## src/rtl/lc3b_pkg.sv

```systemverilog
// lc3b_pkg: shared encodings and defaults for the LC-3b bus arbiter.
package lc3b_pkg;
  typedef enum logic {ARB_IDLE = 1'b0, ARB_OWNED = 1'b1} arb_state_t;
  localparam logic [1:0] REQ_PC = 2'd0;
  localparam logic [1:0] REQ_MDR = 2'd1;
  localparam logic [1:0] REQ_ALU = 2'd2;
  localparam logic [1:0] REQ_MARMUX = 2'd3;
  localparam int ARB_MAX_HOLD = 8;
endpackage

```

## src/rtl/rr_pick4.sv

```systemverilog
// rr_pick4: round-robin pick of the first unmasked request after last, wrapping modulo 4.
module rr_pick4 (
  input  logic [3:0] req,
  input  logic [1:0] last,
  input  logic [3:0] exclude,
  output logic       found,
  output logic [1:0] winner
);
  logic [3:0] cand;
  logic [1:0] idx;
  assign cand = req & ~exclude;
  // scan farthest-first so the nearest candidate after last is written last and wins
  always_comb begin
    found = 1'b0;
    winner = last;
    idx = last;
    for (int k = 3; k >= 0; k--) begin
      idx = last + 2'(k + 1);
      if (cand[idx]) begin
        found = 1'b1;
        winner = idx;
      end
    end
  end
endmodule

```

## src/rtl/lc3b_bus_arbiter.sv

```systemverilog
// lc3b_bus_arbiter: round-robin owner arbitration and 4:1 mux for the LC-3b internal bus.
// Optional LC3B_BUS_LOCK_EN adds a lock input that suppresses hold-limit preemption.
module lc3b_bus_arbiter
  import lc3b_pkg::*;
#(
  parameter int WIDTH = 16,
  parameter int MAX_HOLD = ARB_MAX_HOLD
) (
  input  logic             clk,
  input  logic             reset,
`ifdef LC3B_BUS_LOCK_EN
  input  logic             lock,
`endif
  input  logic [3:0]       req,
  input  logic [WIDTH-1:0] in0,
  input  logic [WIDTH-1:0] in1,
  input  logic [WIDTH-1:0] in2,
  input  logic [WIDTH-1:0] in3,
  output logic [3:0]       gnt,
  output logic [1:0]       select,
  output logic [WIDTH-1:0] bus_out,
  output logic             bus_valid
);
  localparam logic [7:0] HOLD_LIM = 8'(MAX_HOLD - 1);
  arb_state_t state;
  logic [7:0] hold_cnt;
  logic [1:0] last;
  logic       found;
  logic [1:0] winner;
  logic       can_preempt;
`ifdef LC3B_BUS_LOCK_EN
  assign can_preempt = !lock;
`else
  assign can_preempt = 1'b1;
`endif
  // gnt is zero in IDLE, so masking with it only excludes the owner during OWNED
  rr_pick4 u_pick (
    .req(req),
    .last(last),
    .exclude(gnt),
    .found(found),
    .winner(winner)
  );
  always_ff @(posedge clk) begin
    if (reset) begin
      state <= ARB_IDLE;
      gnt <= '0;
      select <= REQ_PC;
      hold_cnt <= '0;
      last <= REQ_MARMUX;
    end else if (state == ARB_IDLE) begin
      if (found) begin
        state <= ARB_OWNED;
        gnt <= 4'b0001 << winner;
        select <= winner;
        last <= winner;
        hold_cnt <= '0;
      end
    end else if (!req[select]) begin
      state <= ARB_IDLE;
      gnt <= '0;
    end else if (hold_cnt == HOLD_LIM && found && can_preempt) begin
      gnt <= 4'b0001 << winner;
      select <= winner;
      last <= winner;
      hold_cnt <= '0;
    end else if (hold_cnt != HOLD_LIM) begin
      hold_cnt <= hold_cnt + 8'd1;
    end
  end
  assign bus_valid = |gnt;
  assign bus_out = !bus_valid ? '0 :
                   select == 2'd0 ? in0 :
                   select == 2'd1 ? in1 :
                   select == 2'd2 ? in2 : in3;
endmodule

```

## config.mk

```make
export PLATFORM = asap7
export DESIGN_NAME = lc3b_bus_arbiter
export DESIGN_NICKNAME = d
export VERILOG_FILES = /design/src/rtl/lc3b_pkg.sv /design/src/rtl/rr_pick4.sv /design/src/rtl/lc3b_bus_arbiter.sv
export SDC_FILE = /design/constraint.sdc
export NUM_CORES = 1
export LEC_CHECK = 0
export BUFFER_PORTS_ARGS = -buffer_cell BUFx2_ASAP7_75t_R
export CAP_MARGIN = 10
export CORE_MARGIN = 1.2
export CORE_UTILIZATION = 49
export CORNER = TC
export CTS_CLUSTER_DIAMETER = 50
export CTS_CLUSTER_SIZE = 30
export DETAILED_ROUTE_END_ITERATION = 8
export PLACE_DENSITY = 0.88
export SYNTH_ARGS = -nofsm -noshare
export SYNTH_HDL_FRONTEND = slang
export SYNTH_SLANG_ARGS = --single-unit
```

## constraint.sdc

```tcl
# times in ps, capacitances in fF
create_clock -name clk -period 290 [get_ports clk]
set_input_delay 0 -clock clk [delete_from_list [all_inputs] [get_ports clk]]
set_output_delay 0 -clock clk [all_outputs]
set_load 1 [all_outputs]
```

## asap7_excerpts/config.mk

```make
# Some lines of asap7/config.mk
# The design's config.mk overrides what is set with ?=.
export DONT_USE_CELLS          = *x1p*_ASAP7* *xp*_ASAP7*
export DONT_USE_CELLS          += SDF* ICG*
export PLACE_DENSITY ?= 0.60
export MIN_ROUTING_LAYER       ?= M2
export MIN_CLK_ROUTING_LAYER   ?= M4
export MAX_ROUTING_LAYER       ?= M7
```

## asap7_excerpts/tech.lef

```lef
# Some lines of asap7/lef/asap7_tech_1x_201209.lef
LAYER M1
  TYPE ROUTING ;
  DIRECTION VERTICAL ;
  PITCH 0.036 ;
  WIDTH 0.018 ;
END M1
LAYER M2
  TYPE ROUTING ;
  DIRECTION HORIZONTAL ;
  WIDTH 0.018 ;
  PITCH 0.045 0.036 ;
END M2
LAYER M3
  TYPE ROUTING ;
  DIRECTION VERTICAL ;
  PITCH 0.036 ;
  WIDTH 0.018 ;
END M3
LAYER M4
  TYPE ROUTING ;
  DIRECTION HORIZONTAL ;
  PITCH 0.048 ;
  WIDTH 0.024 ;
END M4
LAYER M5
  TYPE ROUTING ;
  DIRECTION VERTICAL ;
  PITCH 0.048 ;
  WIDTH 0.024 ;
END M5
LAYER M6
  TYPE ROUTING ;
  DIRECTION HORIZONTAL ;
  PITCH 0.064 ;
  WIDTH 0.032 ;
END M6
LAYER M7
  TYPE ROUTING ;
  DIRECTION VERTICAL ;
  PITCH 0.064 ;
  WIDTH 0.032 ;
  TYPE ROUTING ;
  DIRECTION VERTICAL ;
END M7
# Some lines of asap7/lef/asap7sc7p5t_28_R_1x_220121a.lef
SITE asap7sc7p5t
  CLASS CORE ;
  SIZE 0.054 BY 0.270 ;
END asap7sc7p5t
```

## asap7_excerpts/setRC.tcl

```tcl
# Some lines of asap7/setRC.tcl
# Resistance in kohm and capacitance in fF, per um of wire. Final timing uses extracted values instead.
set_layer_rc -layer M2 -resistance 4.62311E-02 -capacitance 1.84542E-01
set_layer_rc -layer M3 -resistance 3.63251E-02 -capacitance 1.53955E-01
set_layer_rc -layer M4 -resistance 2.03083E-02 -capacitance 1.89434E-01
set_layer_rc -layer M5 -resistance 1.93005E-02 -capacitance 1.71593E-01
set_layer_rc -layer M6 -resistance 1.18619E-02 -capacitance 1.76146E-01
set_layer_rc -layer M7 -resistance 1.25311E-02 -capacitance 1.47030E-01
set_wire_rc -signal -resistance 3.23151E-02 -capacitance 1.73323E-01
set_wire_rc -clock -resistance 5.13971E-02 -capacitance 1.44549E-01
```

## asap7_excerpts/cells.lib

```liberty
/* Parts of the Liberty data used for synthesis and timing (excerpt, values as in the source).
   Cells: for some kinds of gate, the type with the most instances after synthesis (run 1). It also
   covers part of the worst setup path after synthesis (run 1). Some of that path's arcs have their
   delay table, with only the index points near the path's slews and loads. Where several tables fit
   an arc's edges, the slowest sets its delay; tables that set no delay on this path are left out.
   Units and nominal conditions, the same in each file, are given once. Other cells, attributes and
   tables are omitted. */
/* asap7/lib/NLDM/asap7sc7p5t_AO_RVT_TT_nldm_211120.lib.gz */
library (asap7sc7p5t_AO_RVT_TT_nldm_211120) {
  delay_model : table_lookup;
  capacitive_load_unit (1,ff);
  leakage_power_unit : "1pW";
  time_unit : "1ps";
  voltage_unit : "1V";
  nom_temperature : 25;
  nom_voltage : 0.7;
  operating_conditions (PVT_0P7V_25C) {
    process : 1;
    temperature : 25;
    voltage : 0.7;
  }
  cell (AO21x1_ASAP7_75t_R) {
    area : 0.08748;
    leakage_power () {
      value : 121.333;
    }
    pin (Y) {
      direction : output;
      function : "(A1 * A2) + (B)";
    }
    pin (A1) {
      direction : input;
      capacitance : 0.556025;
    }
    pin (A2) {
      direction : input;
      capacitance : 0.57002;
    }
    pin (B) {
      direction : input;
      capacitance : 0.570737;
    }
  }
}
/* asap7/lib/NLDM/asap7sc7p5t_INVBUF_RVT_TT_nldm_220122.lib.gz */
library (asap7sc7p5t_INVBUF_RVT_TT_nldm_211120) {
  lu_table_template (delay_template_7x7_x1) {
    variable_1 : input_net_transition;
    variable_2 : total_output_net_capacitance;
  }
  cell (BUFx3_ASAP7_75t_R) {
    area : 0.08748;
    pin (Y) {
      direction : output;
      function : "A";
      timing () {
        related_pin : "A";
        timing_sense : positive_unate;
        timing_type : combinational;
        cell_fall (delay_template_7x7_x1) {
          index_1 ("20, 40");
          index_2 ("2.88, 5.76");
          values ( \
            "24.2364, 27.9728", \
            "30.5576, 34.4179" \
          );
        }
      }
    }
    pin (A) {
      direction : input;
      capacitance : 0.62959;
    }
  }
  cell (BUFx6f_ASAP7_75t_R) {
    area : 0.1458;
    pin (Y) {
      direction : output;
      function : "A";
      timing () {
        related_pin : "A";
        timing_sense : positive_unate;
        timing_type : combinational;
        cell_fall (delay_template_7x7_x1) {
          index_1 ("10, 20");
          index_2 ("2.88, 5.76");
          values ( \
            "17.6858, 19.9362", \
            "21.2604, 23.4789" \
          );
        }
      }
    }
    pin (A) {
      direction : input;
      capacitance : 1.20287;
    }
  }
}
/* asap7/lib/NLDM/asap7sc7p5t_OA_RVT_TT_nldm_211120.lib.gz */
library (asap7sc7p5t_OA_RVT_TT_nldm_211120) {
  lu_table_template (delay_template_7x7_x1) {
    variable_1 : input_net_transition;
    variable_2 : total_output_net_capacitance;
  }
  cell (OA211x2_ASAP7_75t_R) {
    area : 0.11664;
    pin (Y) {
      direction : output;
      function : "(A1 * B * C) + (A2 * B * C)";
      timing () {
        related_pin : "A1";
        timing_sense : positive_unate;
        timing_type : combinational;
        cell_fall (delay_template_7x7_x1) {
          index_1 ("10, 20, 40");
          index_2 ("2.88, 5.76");
          values ( \
            "36.8356, 43.1907", \
            "39.199, 45.577", \
            "44.1153, 50.442" \
          );
        }
      }
    }
    pin (A1) {
      direction : input;
      capacitance : 0.488092;
    }
    pin (A2) {
      direction : input;
      capacitance : 0.516908;
    }
    pin (B) {
      direction : input;
      capacitance : 0.393812;
    }
    pin (C) {
      direction : input;
      capacitance : 0.404454;
    }
  }
  cell (OA21x2_ASAP7_75t_R) {
    area : 0.10206;
    leakage_power () {
      value : 177.822;
    }
    pin (Y) {
      direction : output;
      function : "(A1 * B) + (A2 * B)";
      timing () {
        related_pin : "A1";
        timing_sense : positive_unate;
        timing_type : combinational;
        cell_fall (delay_template_7x7_x1) {
          index_1 ("20, 40, 80");
          index_2 ("1.44, 2.88, 5.76");
          values ( \
            "27.6404, 31.1131, 36.8611", \
            "32.2388, 35.7356, 41.5246", \
            "39.1001, 42.8197, 48.804" \
          );
        }
      }
    }
    pin (A1) {
      direction : input;
      capacitance : 0.554684;
    }
    pin (A2) {
      direction : input;
      capacitance : 0.584891;
    }
    pin (B) {
      direction : input;
      capacitance : 0.572654;
    }
  }
  cell (OAI21x1_ASAP7_75t_R) {
    area : 0.11664;
    pin (Y) {
      direction : output;
      function : "(!A1 * !A2) + (!B)";
      timing () {
        related_pin : "B";
        timing_sense : negative_unate;
        timing_type : combinational;
        when : "(!A1 * A2)";
        cell_rise (delay_template_7x7_x1) {
          index_1 ("20, 40, 80");
          index_2 ("0.72, 1.44");
          values ( \
            "10.0604, 12.2765", \
            "13.3827, 16.5399", \
            "17.9001, 22.2885" \
          );
        }
      }
    }
    pin (A1) {
      direction : input;
      capacitance : 1.1124;
    }
    pin (A2) {
      direction : input;
      capacitance : 0.952497;
    }
    pin (B) {
      direction : input;
      capacitance : 1.25069;
    }
  }
}
/* asap7/lib/NLDM/asap7sc7p5t_SEQ_RVT_TT_nldm_220123.lib */
library (asap7sc7p5t_SEQ_RVT_TT_nldm_220123) {
  lu_table_template (delay_template_7x7) {
    variable_1 : input_net_transition;
    variable_2 : total_output_net_capacitance;
  }
  cell (DFFHQNx1_ASAP7_75t_R) {
    area : 0.2916;
    leakage_power () {
      value : 229.737;
    }
    pin (QN) {
      direction : output;
      function : "IQN";
      timing () {
        related_pin : "CLK";
        timing_sense : non_unate;
        timing_type : rising_edge;
        cell_fall (delay_template_7x7) {
          index_1 ("5, 10");
          index_2 ("2.88, 5.76, 11.52");
          values ( \
            "58.9449, 71.3712, 92.0028", \
            "60.6831, 73.1098, 93.7363" \
          );
        }
      }
    }
    pin (CLK) {
      direction : input;
      capacitance : 0.474736;
    }
    pin (D) {
      direction : input;
      capacitance : 0.558822;
    }
    ff (IQN,IQNN) {
      clocked_on : "CLK";
      next_state : "!D";
    }
  }
}
/* asap7/lib/NLDM/asap7sc7p5t_SIMPLE_RVT_TT_nldm_211120.lib.gz */
library (asap7sc7p5t_SIMPLE_RVT_TT_nldm_211120) {
  lu_table_template (delay_template_7x7_x1) {
    variable_1 : input_net_transition;
    variable_2 : total_output_net_capacitance;
  }
  cell (AND2x2_ASAP7_75t_R) {
    area : 0.08748;
    leakage_power () {
      value : 149.786;
    }
    pin (Y) {
      direction : output;
      function : "(A * B)";
    }
    pin (A) {
      direction : input;
      capacitance : 0.483326;
    }
    pin (B) {
      direction : input;
      capacitance : 0.526322;
    }
  }
  cell (OR5x1_ASAP7_75t_R) {
    area : 0.11664;
    pin (Y) {
      direction : output;
      function : "(A) + (B) + (C) + (D) + (E)";
      timing () {
        related_pin : "C";
        timing_sense : positive_unate;
        timing_type : combinational;
        cell_fall (delay_template_7x7_x1) {
          index_1 ("10, 20");
          index_2 ("0.72, 1.44");
          values ( \
            "44.1317, 48.6544", \
            "46.1618, 50.6988" \
          );
        }
      }
    }
    pin (A) {
      direction : input;
      capacitance : 0.516661;
    }
    pin (B) {
      direction : input;
      capacitance : 0.469667;
    }
    pin (C) {
      direction : input;
      capacitance : 0.468006;
    }
    pin (D) {
      direction : input;
      capacitance : 0.468636;
    }
    pin (E) {
      direction : input;
      capacitance : 0.505944;
    }
  }
}
```

* After elaboration in Yosys (flattened, before gate mapping) *
Cells that the tools add are included.

word-level totals
  register bits = 17
  latch bits = 0
  RAM bits = 0
  memory bits (read-only) = 0
  bits of input ports = 70
  output and inout port bits = 23
  word-level logic and storage cells = 69
  memories kept = 0

cells by class
  add/subtract/negate cells = 4
  multipliers = 0
  div/mod/pow operators = 0
  order comparisons = 5
  eq/ne operators = 8
  shifts and indexed selects = 1
  muxes and demuxes = 37
  bitwise gates (word level) = 2
  reductions and logical operators = 7

operator list
  cell                 count
  $mux 16              4
  $mux 8               5
  $mux 4               4
  $lt 2x3->1 const B   5
  $mux 2               7
  $mux 1               12
  $bmux 1 s2           5
  $add 8x1->8 const B  1
  $eq 8x3->1 const B   1
  $ne 8x3->1 const B   1
  $reduce_and 3->1     2
  $add 2x2->2 const B  2
  $and 4x4->4          1
  $ne 2x1->1 const B   2
  $not 4->4            1
  $reduce_or 4->1      1
  $shl 1x2->4 const A  1
  $ne 3x1->1 const B   1
  $ne 3x2->1 const B   1
  $add 2x1->2 const B  1
  $eq 2x1->1 const B   1
  $eq 2x2->1 const B   1
  $logic_not 2->1      1
  $reduce_and 2->1     1
  2 further kinds      2

* Longest topological paths before layout *
Gate-level depths: netlist (run 1).

  depth after elaboration = 12
  gate-level depth with buffers = 6
  depth with buffers taken out = 5

* Hierarchy *
Synthesis (run 1) repeated with hierarchy kept, for this count alone.

second synthesis, totals
  cells, all modules = 232
  area total of the unflattened synthesis = 25.325 µm²

modules (own cells, without submodules)
  module            instances  cells each  area each (µm²)  seq. area each (µm²)
  lc3b_bus_arbiter  1          208         23.124           4.957
  rr_pick4          1          24          2.202            0.000

* Worst setup path before layout (run 1) *
Ideal clock, no wire load.

  path type = register to register
  start = register select[1]
  end = register hold_cnt[2]
  setup time = 21.3 ps
  arrival time = 234.3 ps
  required time = 268.7 ps
  setup slack = 34.4 ps
  stages on the path, launching flop included = 7
  buffers on the path = 2
  period minus slack after synthesis = 255.6 ps
  path through = DFFHQNx1 -> BUFx3 -> OA211x2 -> OA21x2 -> BUFx6f -> OR5x1 -> OAI21x1

on the way
  cells in the longest elaborated chain, start to end = 4

RTL lines
  item                               line                    text
  start, declared                    lc3b_bus_arbiter.sv:20  output logic [1:0] select,
  start signal, assigned             lc3b_bus_arbiter.sv:55  select <= winner;
  start signal, assigned             lc3b_bus_arbiter.sv:64  select <= winner;
  $bmux 1 s2                         lc3b_bus_arbiter.sv:59  end else if (!req[select]) begin
  $mux 1 (implied by the code)       lc3b_bus_arbiter.sv:59
  $ne 2x1->1 (no source line)        -
  $reduce_and 3->1 (no source line)  -
  end signal, assigned               lc3b_bus_arbiter.sv:68  hold_cnt <= hold_cnt + 8'd1;
  end, declared                      lc3b_bus_arbiter.sv:26  logic [7:0] hold_cnt;

Every way passes these cells. The select of a mux whose other input is x is not followed.
A chain may end at the register's enable or synchronous reset.

* Worst setup path in the final report (run 1) *
  start = register gnt[3]
  end = output bus_out[7]

on the way
  cells in the longest elaborated chain, start to end = 2

RTL lines
  item                    line                    text
  start, declared         lc3b_bus_arbiter.sv:19  output logic [3:0] gnt,
  start signal, assigned  lc3b_bus_arbiter.sv:54  gnt <= 4'b0001 << winner;
  start signal, assigned  lc3b_bus_arbiter.sv:63  gnt <= 4'b0001 << winner;
  $reduce_or 4->1         lc3b_bus_arbiter.sv:71  assign bus_valid = |gnt;
  $mux 16                 lc3b_bus_arbiter.sv:72  assign bus_out = !bus_valid ? '0 :
  end, declared           lc3b_bus_arbiter.sv:21  output logic [WIDTH-1:0] bus_out,

Every way passes these cells.

* Use of the excerpt's cells after synthesis (run 1) *
instances and area
  library cell      count  area (µm²)
  OA21x2            52     5.307
  AO21x1            23     2.012
  AND2x2            22     1.925
  DFFHQNx1          17     4.957
  OA211x2           8      0.933
  OAI21x1           7      0.816
  OR5x1             3      0.350
  BUFx6f            2      0.292
  BUFx3             2      0.175
  other types (19)  88     8.354
  all cells         224    25.121

* Slew, load and delay along the worst setup path after synthesis (run 1) *
Ideal clock, no wire load.

start of the path
  path type = register to register
  launch clock arrival = 0.0 ps

arc by arc
  library cell  timing arc  edge in and out  slew at the input (ps)  load capacitance (fF)  cell delay (ps)  output arrival (ps)
  DFFHQNx1      CLK->QN     rise->fall       0.0                     3.03                   57.8             57.8
  BUFx3         A->Y        fall->fall       35.9                    5.45                   32.7             90.5
  OA211x2       A1->Y       fall->fall       17.5                    3.09                   39.1             129.6
  OA21x2        A1->Y       fall->fall       21.2                    1.20                   27.3             156.9
  BUFx6f        A->Y        fall->fall       10.6                    5.65                   20.1             177.0
  OR5x1         C->Y        fall->fall       11.1                    1.25                   47.7             224.7
  OAI21x1       B->Y        fall->rise       20.2                    0.56                   9.6              234.3

end of the path
  arrival time = 234.3 ps
  required time = 268.7 ps
  setup slack = 34.4 ps

==> results of run 1 <==
[how the worst max path moves through the flow]
stage / startpoint / end / cells past startpoint
floorplan: select[1] / hold_cnt[2] / 6
global placement: select[0] / bus_out[0] / 6
detailed placement: select[0] / bus_out[4] / 6
CTS: select[0] / bus_out[4] / 4
global route: gnt[3] / bus_out[15] / 6
finish: gnt[3] / bus_out[7] / 6
[report_power, final]
part           switching [mW]  internal (mW)  total (mW)  leakage [nW]
logic                   0.121          0.159       0.280          27.3
clock network          0.0248         0.0448      0.0696         0.921
registers             0.00981         0.0818      0.0916          3.82
[metal layers]
layer | GRT usage | vias to the layer above | share of wire
M1 | - | 1016 | -
M2 | 0.2309 | 1354 | 0.33
M7 | 0 | - | 0
M5 | 0.01282 | 0 | 0.033
M4 | 0.04429 | 43 | 0.20
M6 | 0 | 0 | 0
M3 | 0.1954 | 284 | 0.44
[what timing repair did]
action / in CTS / in global routing
hold endpoints to repair: 3 / 0
setup buffers: 5 / 1
hold buffers: 1 / 0
setup endpoints to repair: 16 / 16
pin swaps: 2 / 0
cloned: 2 / 0
resized for setup: 3 / 3
[synth_stat cells, drive strengths merged]
master / count
DFFHQN: 17
BUF: 12
OR3: 10
NAND2: 9
AND3: 1
AOI211: 4
OA21: 52
OA31: 2
OR5: 3
AO32: 6
INV: 19
OR4: 4
OR2: 3
AND4: 2
NOR2: 11
OA211: 8
OAI21: 7
AO22: 2
AO21: 23
AO31: 2
AND5: 1
AOI22: 1
AND2: 22
NOR3: 3
[state kept, by name (all words and copies together), names as in the netlist]
name,cells
state,1
last,2
select,2
hold_cnt,8
gnt,4
[kinds of logic after synthesis]
logic type / share of synthesized area
AND/OR/NAND/NOR: 0.2577
AO/OA/AOI/OAI: 0.4689
buffers and inverters: 0.07603
flip-flops: 0.1973
[critical path, stage by stage (launching register included)]
cell and delay, ps:
DFFHQNx1 65, INVx1 23, OR4x2 64, OA21x2 28
OA21x2 17, OA21x2 17, BUFx2 20
[area by class of cell]
class | instances | area share
multi-input cells | 178 | 0.5402
repair buffers | 104 | 0.2288
flip-flops and latches | 17 | 0.1442
well taps | 50 | 0.04230
inverters | 19 | 0.02538
clock buffers | 4 | 0.01904
[per-stage QoR]
stage          power (mW)  hold slack [ps]
2_1_floorplan      0.2980            18.39
3_3_place_gp       0.3518            46.07
3_5_place_dp       0.3544            45.82
4_1_cts            0.4369            4.779
5_1_grt            0.4555            5.387
6_report           0.4411            5.845
==> run summary, run 1 <==
Status - finished clean
Slew HR - 0.7703
Final core occ - 0.7218
Worst VDD drop - 4.397 mV
Register area - 4.972 um2
Multi-input logic area - 18.62 um2
Placed Instances - 359
Number of max-cap violations - 0
Fmax - 3.506 GHz
DRC - 0
Worst-Margin Slew - 73.50 ps
Worst skew pair latency - 47 ps
Ys Warns - 1
Most frequent cells in the layout - BUFx2 (96), OA21x2 (52), AO21x1 (23)
H-tree depth - 1
Die area - 91.39 um2
Post-DRT Antenna Nets - 0
Clock Tree Root - BUFx2
Largest net degree at the start of global routing - 20
Layout area overhead - 37.20%
CTS tree - built
Min Tclk post-route - 285.2 ps
Clk sinks - 17
HP Class - in -> reg
Number of placed I/O pins - 93
FF+latch count, synth - 17
M3 wire length - 343 um
Worst path required time - 290 ps
Global-route wire length before repair - 1170 um
Count of cell types in the netlist - 28
Die Width - 9.560 um
Antenna cells - 0
Synthesized cell area - 25.12 um2
Syn nets - 294
Reg clk slew, reported paths - 34 ps
Reg2Reg Capture Point - hold_cnt[2]
Estimated wirelength of the detail-placed design - 579.3 um
Wl on M2 - 255 um
Die height - 9.560 um
TritonCTS Buffers - 3
GRT Total Usage - 0.1002
Top cell type's share of synthesized area - 0.2113
Final Cell Area - 34.47 um2
Crit path capture type - primary output
PD cells - 12800 nW/um2
R2r startpoint - select[1]
Pins Over Slew Limit - 0
Placed cell area - 32.67 um2
Fraction of layout instances using a drive strength above 1 - 0.6366
Crit Path Max Fanout - 9
Gpl congestion - 0.5648
Min-Delay Endpoint - hold_cnt[3]
Reg2Reg Setup Slack - 7 ps
RSZ-0062 raised after global routing - no
Final setup violation count - 0
Post-Syn Instances - 224
Core area - 47.75 um2
Hold Crit Depth - 3
Via/cell ratio - 7.250
I/O Buffers - 92
M4 wire len - 153 um
Cell leakage power - 32.06 nW
GRT overflow - 0
Layout Nets - 393
DR vias - 2697
Fillers - 264
Startpoint Class - flip-flop
Row Count - 25
DRC marker count from the first detailed-route iteration - 36
Drt wl/cell - 2.091 um
Worst r2r path cells - 7
Commonest non-fill, non-tap cell in the layout - BUFx2
Initial DRT Pass Iterations - 4
Sequential area share after synthesis - 0.1973
Synth top area cells - OA21x2 (21%), DFFHQNx1 (20%), AO21x1 (8.0%)
Initial Util - 0.5261
Fin crit share - 0.9835
Max Root-Sink Buffers - 2
Final hold vios - 0
Final WL - 778 um
Setup ws final - 4.773 ps
Biggest area consumer among synthesized cells - OA21x2
Vias in the first global route - 2380
Dpl ws - 25.90 ps
WS Path Type - reg -> out
Mean post-synth cell area - 0.1121 um2
Worst path arrival time - 285 ps
Worst clock skew - 4.041 ps
TNS Setup - 0 ps
Worst Hold Launch - reset
Layout Cells excl Fill - 372
No activity file was read; power rests on OpenSTA's default activity.
==> inputs of run 2 (changes only) <==
--- a/config.mk
+++ b/config.mk
@@ -16,4 +16,6 @@
 export PLACE_DENSITY = 0.88
 export SYNTH_ARGS = -nofsm -noshare
 export SYNTH_HDL_FRONTEND = slang
+export SYNTH_HIERARCHICAL = 1
+export SYNTH_MINIMUM_KEEP_SIZE = 0
 export SYNTH_SLANG_ARGS = --single-unit
==> constraint.sdc (replaced) <==
# times in ps, capacitances in fF
create_clock -name clk -period 287 [get_ports clk]
set_input_delay 0 -clock clk [delete_from_list [all_inputs] [get_ports clk]]
set_output_delay 0 -clock clk [all_outputs]
set_load 1 [all_outputs]
==> run 2 against run 1 <==
Routed wire length is 9.4% lower. Total power is 25% higher. Core utilization is 3.3 points lower. Combinational power is 49% higher. Clock-buffer cell count stayed put. Global-route usage is 0.96 points lower. Register-to-register slack better by 2 ps. Critical path type unchanged.
==> run summary, run 2 <==
RSZ-0062 raised after global routing - no
Startpoint Class - flip-flop
Ys flop type - DFFHQNx1
Most frequent cells in the layout - BUFx2 (94), OA21x2 (54), AND2x2 (25)
GRT Total Usage - 0.09065
TNS Setup - 0 ps
Worst skew pair latency - 45 ps
Die Width - 9.589 um
WS Path Type - reg -> out
DRC - 0
Internal cell power - 337.3 uW
Layout Nets - 405
Estimated wirelength of the detail-placed design - 555.2 um
Fin crit share - 0.9731
Wl on M2 - 252 um
Largest net degree at the start of global routing - 21
FF+latch count, synth - 17
Commonest non-fill, non-tap cell in the layout - BUFx2
H-tree depth - 1
Layout area overhead - 36.16%
Number of max-cap violations - 0
HP Class - in -> reg
Pins Over Slew Limit - 0
PD cells - 15950 nW/um2
Die height - 9.589 um
Mean post-synth cell area - 0.1092 um2
Net Sw Frac - 0.3864
TritonCTS Buffers - 3
Sequential Power Share - 0.177
Count of cell types in the netlist - 34
Clock power frac - 0.065
DRC marker count from the first detailed-route iteration - 67
Crit Path Max Fanout - 9
Initial Util - 0.5061
Row Count - 26
Syn nets - 302
Ys Warns - 33
Fmax - 3.581 GHz
Synthesized cell area - 25.33 um2
M3 wire length - 297 um
Worst clock skew - 3.985 ps
Crit path capture type - primary output
Cell leakage power - 32.65 nW
Post-Syn Instances - 232
Fraction of layout instances using a drive strength above 1 - 0.6407
Reg2Reg Setup Slack - 9 ps
Vias in the first global route - 2325
Via/cell ratio - 6.798
M4 wire len - 122 um
Min Tclk post-route - 279.3 ps
Antenna cells - 0
Synth top area cells - OA21x2 (22%), DFFHQNx1 (20%), AND2x2 (8.6%)
Gpl congestion - 0.5676
Final setup violation count - 0
Reg with most FFs - hold_cnt
Max Root-Sink Buffers - 2
Final Power - 549.9 uW
DR vias - 2624
Worst path arrival time - 279 ps
Initial DRT Pass Iterations - 4
Slew HR - 0.7113
Max FFs per register - 8
Status - finished clean
Top cell type's share of synthesized area - 0.2176
Worst VDD drop - 2.923 mV
Die area - 91.95 um2
I/O Buffers - 92
Biggest area consumer among synthesized cells - OA21x2
Biggest regs - hold_cnt x8, gnt x4
Clock Tree Root - BUFx2
CTS tree - built
Worst-Margin Slew - 92.39 ps
FFs w/ async S/R, synth - 0
Post-DRT Antenna Nets - 0
Final hold vios - 0
Core area - 50.04 um2
Clk sinks - 17
Count leader, synth - OA21x2
Sequential area share after synthesis - 0.1957
Switching pwr - 212.5 uW
GRT overflow - 0
Worst path required time - 287 ps
Number of placed I/O pins - 93
Final WL - 705 um
Synth cell count leaders - OA21x2 (54), AND2x2 (25), INVx1 (25)
Reg clk slew, reported paths - 29 ps
Drt wl/cell - 1.826 um
Combinational share of power - 0.758
Global-route wire length before repair - 1076 um
run 2: cell count changes in the layout (fill, tap and decap cells not counted), sizes merged, moves of 4 or more:
cell	before	now
AOI211	4	0
AOI21	0	5
BUF	108	112
INV	19	29
NOR2	11	3
AND3	1	10
AND2	22	27
OA211	8	3
run 2: power groups by stage:
stage	Sequential [mW]	Combinational (mW)	Clock [mW]
6_report	0.0973	0.417	0.0360
5_1_grt	0.0980	0.434	0.0382
4_1_cts	0.0972	0.409	0.0364
3_5_place_dp	0.100	0.396	0
3_3_place_gp	0.100	0.392	0
2_1_floorplan	0.0984	0.317	0
run 2: path summary, 6_finish.rpt:
check | startpoint | to | cells after the start
worst min-delay path | reset | last[0] | 4
worst max register to register | gnt[3] | hold_cnt[6] | 9
worst max-delay path | gnt[0] | bus_out[11] | 7
worst min register to register | hold_cnt[5] | hold_cnt[5] | 2
run 2: kinds of logic (layout without fill, tap and decap cells):
logic type / after synthesis / count (layout) / synth area share
AO/OA/AOI/OAI: 104 / 104 / 0.4272
buffers and inverters: 41 / 141 / 0.1082
flip-flops: 17 / 17 / 0.1957
AND/OR/NAND/NOR: 70 / 72 / 0.2689
run 2: what timing repair did:
item                                    CTS  global route
endpoints found under the hold margin     6             0
resized for setup                         5             9
endpoints found under the setup margin   16            17
pin swaps                                 2             0
cloned                                    2             0
setup buffers                             0             0
hold buffers                              3             0
run 2: through the flow:
step / hold WS [ps] / setup slack, ps / std cells / cell area, um2 / utilization
2_1_floorplan: 13.36 / 3.321 / 232 / 25.34 / -
3_3_place_gp: 27.86 / 16.10 / 377 / 33.43 / 0.6681
3_5_place_dp: 28.37 / 11.09 / 377 / 33.43 / 0.6681
4_1_cts: 15.50 / 0.7499 / 386 / 34.35 / 0.6865
5_1_grt: 17.39 / 0.08218 / 386 / 34.48 / 0.6891
6_report: 17.09 / 7.719 / 386 / 34.48 / 0.6891
run 2: final cells by class:
type / instances / area, um2
sequential: 17 / 4.972
tap: 52 / 1.516
fill: 257 / 15.56
multi-input combinational: 176 / 18.02
clock buffer: 4 / 0.2916
inverter: 29 / 1.458
timing repair buffer: 108 / 8.223
run 2: layer usage:
metal | share of wire | vias to the layer above | GRT usage
M3 | 0.42 | 233 | 0.1691
M6 | 0 | 0 | 0
M4 | 0.17 | 46 | 0.02585
M7 | 0 | - | 0
M2 | 0.36 | 1309 | 0.2202
M1 | - | 1036 | -
M5 | 0.047 | 0 | 0.02502
run 2: critical path: stages (launching register included):
cell      delay, ps
DFFHQNx1         55
INVx1            13
BUFx3            23
OR4x2            61
OA21x2           27
OA21x2           17
OA21x2           18
BUFx3            19
==> inputs of run 3 (changes only) <==
--- a/config.mk
+++ b/config.mk
@@ -8,12 +8,12 @@
 export BUFFER_PORTS_ARGS = -buffer_cell BUFx2_ASAP7_75t_R
 export CAP_MARGIN = 10
 export CORE_MARGIN = 1.2
-export CORE_UTILIZATION = 49
+export CORE_UTILIZATION = 35
 export CORNER = TC
 export CTS_CLUSTER_DIAMETER = 50
 export CTS_CLUSTER_SIZE = 30
 export DETAILED_ROUTE_END_ITERATION = 8
-export PLACE_DENSITY = 0.88
+export PLACE_DENSITY = 0.68
 export SYNTH_ARGS = -nofsm -noshare
 export SYNTH_HDL_FRONTEND = slang
 export SYNTH_HIERARCHICAL = 1
==> run 3 against run 2 <==
Non-clock buffer count down 1. Sequential power down 2%. Total power up 1.4%. First-iteration DRC count down 58%. Worst setup slack better by 0.84 ps. Clock-buffer cell count unchanged. Design area up 0.76%. Register-to-register slack better by 5 ps. Clock power up 36%. Combinational power down 1%. Flip-flop and latch count unchanged. Final cell count up 1.8%. Critical path type unchanged. Largest cell class unchanged.
==> run summary, run 3 (synthesis results as in run 2) <==
Fraction of layout instances using a drive strength above 1 - 0.6336
M3 wire length - 305 um
Biggest regs - hold_cnt x8, gnt x4
Crit Path Max Fanout - 9
Crit. Startpoint - gnt[0]
Worst skew pair latency - 48 ps
Worst path required time - 287 ps
Largest net degree at the start of global routing - 20
Reg with most FFs - hold_cnt
TritonCTS Buffers - 3
GRT Total Usage - 0.06954
Wl on M2 - 310 um
RSZ-0062 raised after global routing - no
Core area - 68.23 um2
Clock power frac - 0.087
Reg2Reg Capture Point - hold_cnt[6]
DR vias - 2583
Initial DRT Pass Iterations - 2
Worst-Margin Slew - 96.45 ps
I/O Buffers - 92
Number of placed I/O pins - 93
Net Sw Frac - 0.3830
R2r startpoint - gnt[1]
Final hold vios - 0
Max FFs per register - 8
Worst r2r path cells - 9
Estimated wirelength of the detail-placed design - 558.1 um
Die area - 118.9 um2
Startpoint Class - flip-flop
Crit path cell chain - INVx1 > BUFx3 > OR4x2 > OA21x2 > OA21x2 > OA21x2 > BUFx2
Row Count - 30
Most frequent cells in the layout - BUFx2 (99), OA21x2 (54), AND2x2 (25)
Layout area overhead - 37.19%
H-tree depth - 1
Switching pwr - 213.6 uW
GRT overflow - 0
M4 wire len - 79 um
CTS tree - built
Reg clk slew, reported paths - 36 ps
Worst path arrival time - 278 ps
Antenna cells - 0
Final WL - 727 um
Crit path capture type - primary output
Most used cell along the critical path - OA21x2
Final Power - 557.7 uW
Fmax - 3.591 GHz
Crit path largest cell delay - 61 ps
Status - finished clean
Setup ws final - 8.555 ps
Worst VDD drop - 2.624 mV
DRC - 0
Via/cell ratio - 6.573
Slowest cell on crit path - OR4x2
Final setup violation count - 0
DRC marker count from the first detailed-route iteration - 28
Drt wl/cell - 1.850 um
Slew HR - 0.6986
Clk sinks - 17
Min Tclk post-route - 278.4 ps
Die height - 10.91 um
Max Root-Sink Buffers - 2
PD cells - 16050 nW/um2
Reg2Reg Setup Slack - 14 ps
Die Width - 10.91 um
Pins Over Slew Limit - 0
Dpl ws - 11.36 ps
Layout Nets - 404
Fin crit share - 0.9702
Post-DRT Antenna Nets - 0
Clock Tree Root - BUFx2
Internal cell power - 344.1 uW
Cell leakage power - 32.67 nW
Commonest non-fill, non-tap cell in the layout - BUFx2
Initial Util - 0.3711
Global-route wire length before repair - 1120 um
TNS Setup - 0 ps
WS Path Type - reg -> out
Number of max-cap violations - 0
HP Class - in -> reg
Sequential Power Share - 0.171
Gpl congestion - 0.5288
Vias in the first global route - 2323
Worst clock skew - 7.127 ps
Combinational share of power - 0.741
Worst Setup EP - bus_out[1]
[run 3: changes by cell type in the layout (fill, tap and decap cells not counted), sizes merged]
cell,change
BUF,-1
[run 3: worst max-delay path: cells and delay by family, from the launching register on]
kind,cells,cell delay [ps]
buf+inv,3,55
compound gates,3,61
flops,1,54
simple gates,1,61
[run 3: cell type report]
type | count | area (um2)
well taps | 60 | 1.750
repair buffers | 107 | 8.136
clock buffers | 4 | 0.4228
multi-input cells | 176 | 17.99
inverters | 29 | 1.487
flip-flops and latches | 17 | 4.957
fillers | 409 | 33.49
[run 3: metal layers]
metal | GRT usage | vias to the layer above | share of wire
M7 | 0 | - | 0
M5 | 0.02202 | 0 | 0.043
M6 | 0 | 0 | 0
M3 | 0.1215 | 173 | 0.42
M2 | 0.1766 | 1339 | 0.43
M1 | - | 1034 | -
M4 | 0.01795 | 37 | 0.11
[run 3: stage by stage]
stage,utilization,hold slack [ps],instance area [um2],std cells
final,0.5092,12.94,34.74,393
after global routing,0.5092,13.24,34.74,393
after CTS,0.5032,12.77,34.34,391
after detailed placement,0.4908,30.48,33.49,383
after global placement,0.4908,29.66,33.49,383
after floorplan,-,13.36,25.34,232
[run 3: what timing repair did]
item	CTS	global route
endpoints found under the setup margin	16	17
hold endpoints to repair	6	0
gates cloned	1	2
setup buffers	0	0
pin swaps	1	1
hold buffers	3	0
resized for setup	4	8
[run 3: power by group through the flow]
stage,logic [mW],registers (mW),clock network (mW)
floorplan,0.317,0.0984,0
global placement,0.394,0.0977,0
detailed placement,0.395,0.0979,0
CTS,0.403,0.0945,0.0496
global route,0.432,0.0963,0.0515
finish,0.413,0.0954,0.0488
[run 3: worst min-delay path by stage]
stage	from	to	depth (start not counted)
floorplan	reset	hold_cnt[0]	2
global placement	reset	hold_cnt[4]	2
global route	reset	last[0]	4
finish	reset	last[1]	4
detailed placement	reset	hold_cnt[0]	2
CTS	reset	last[1]	4
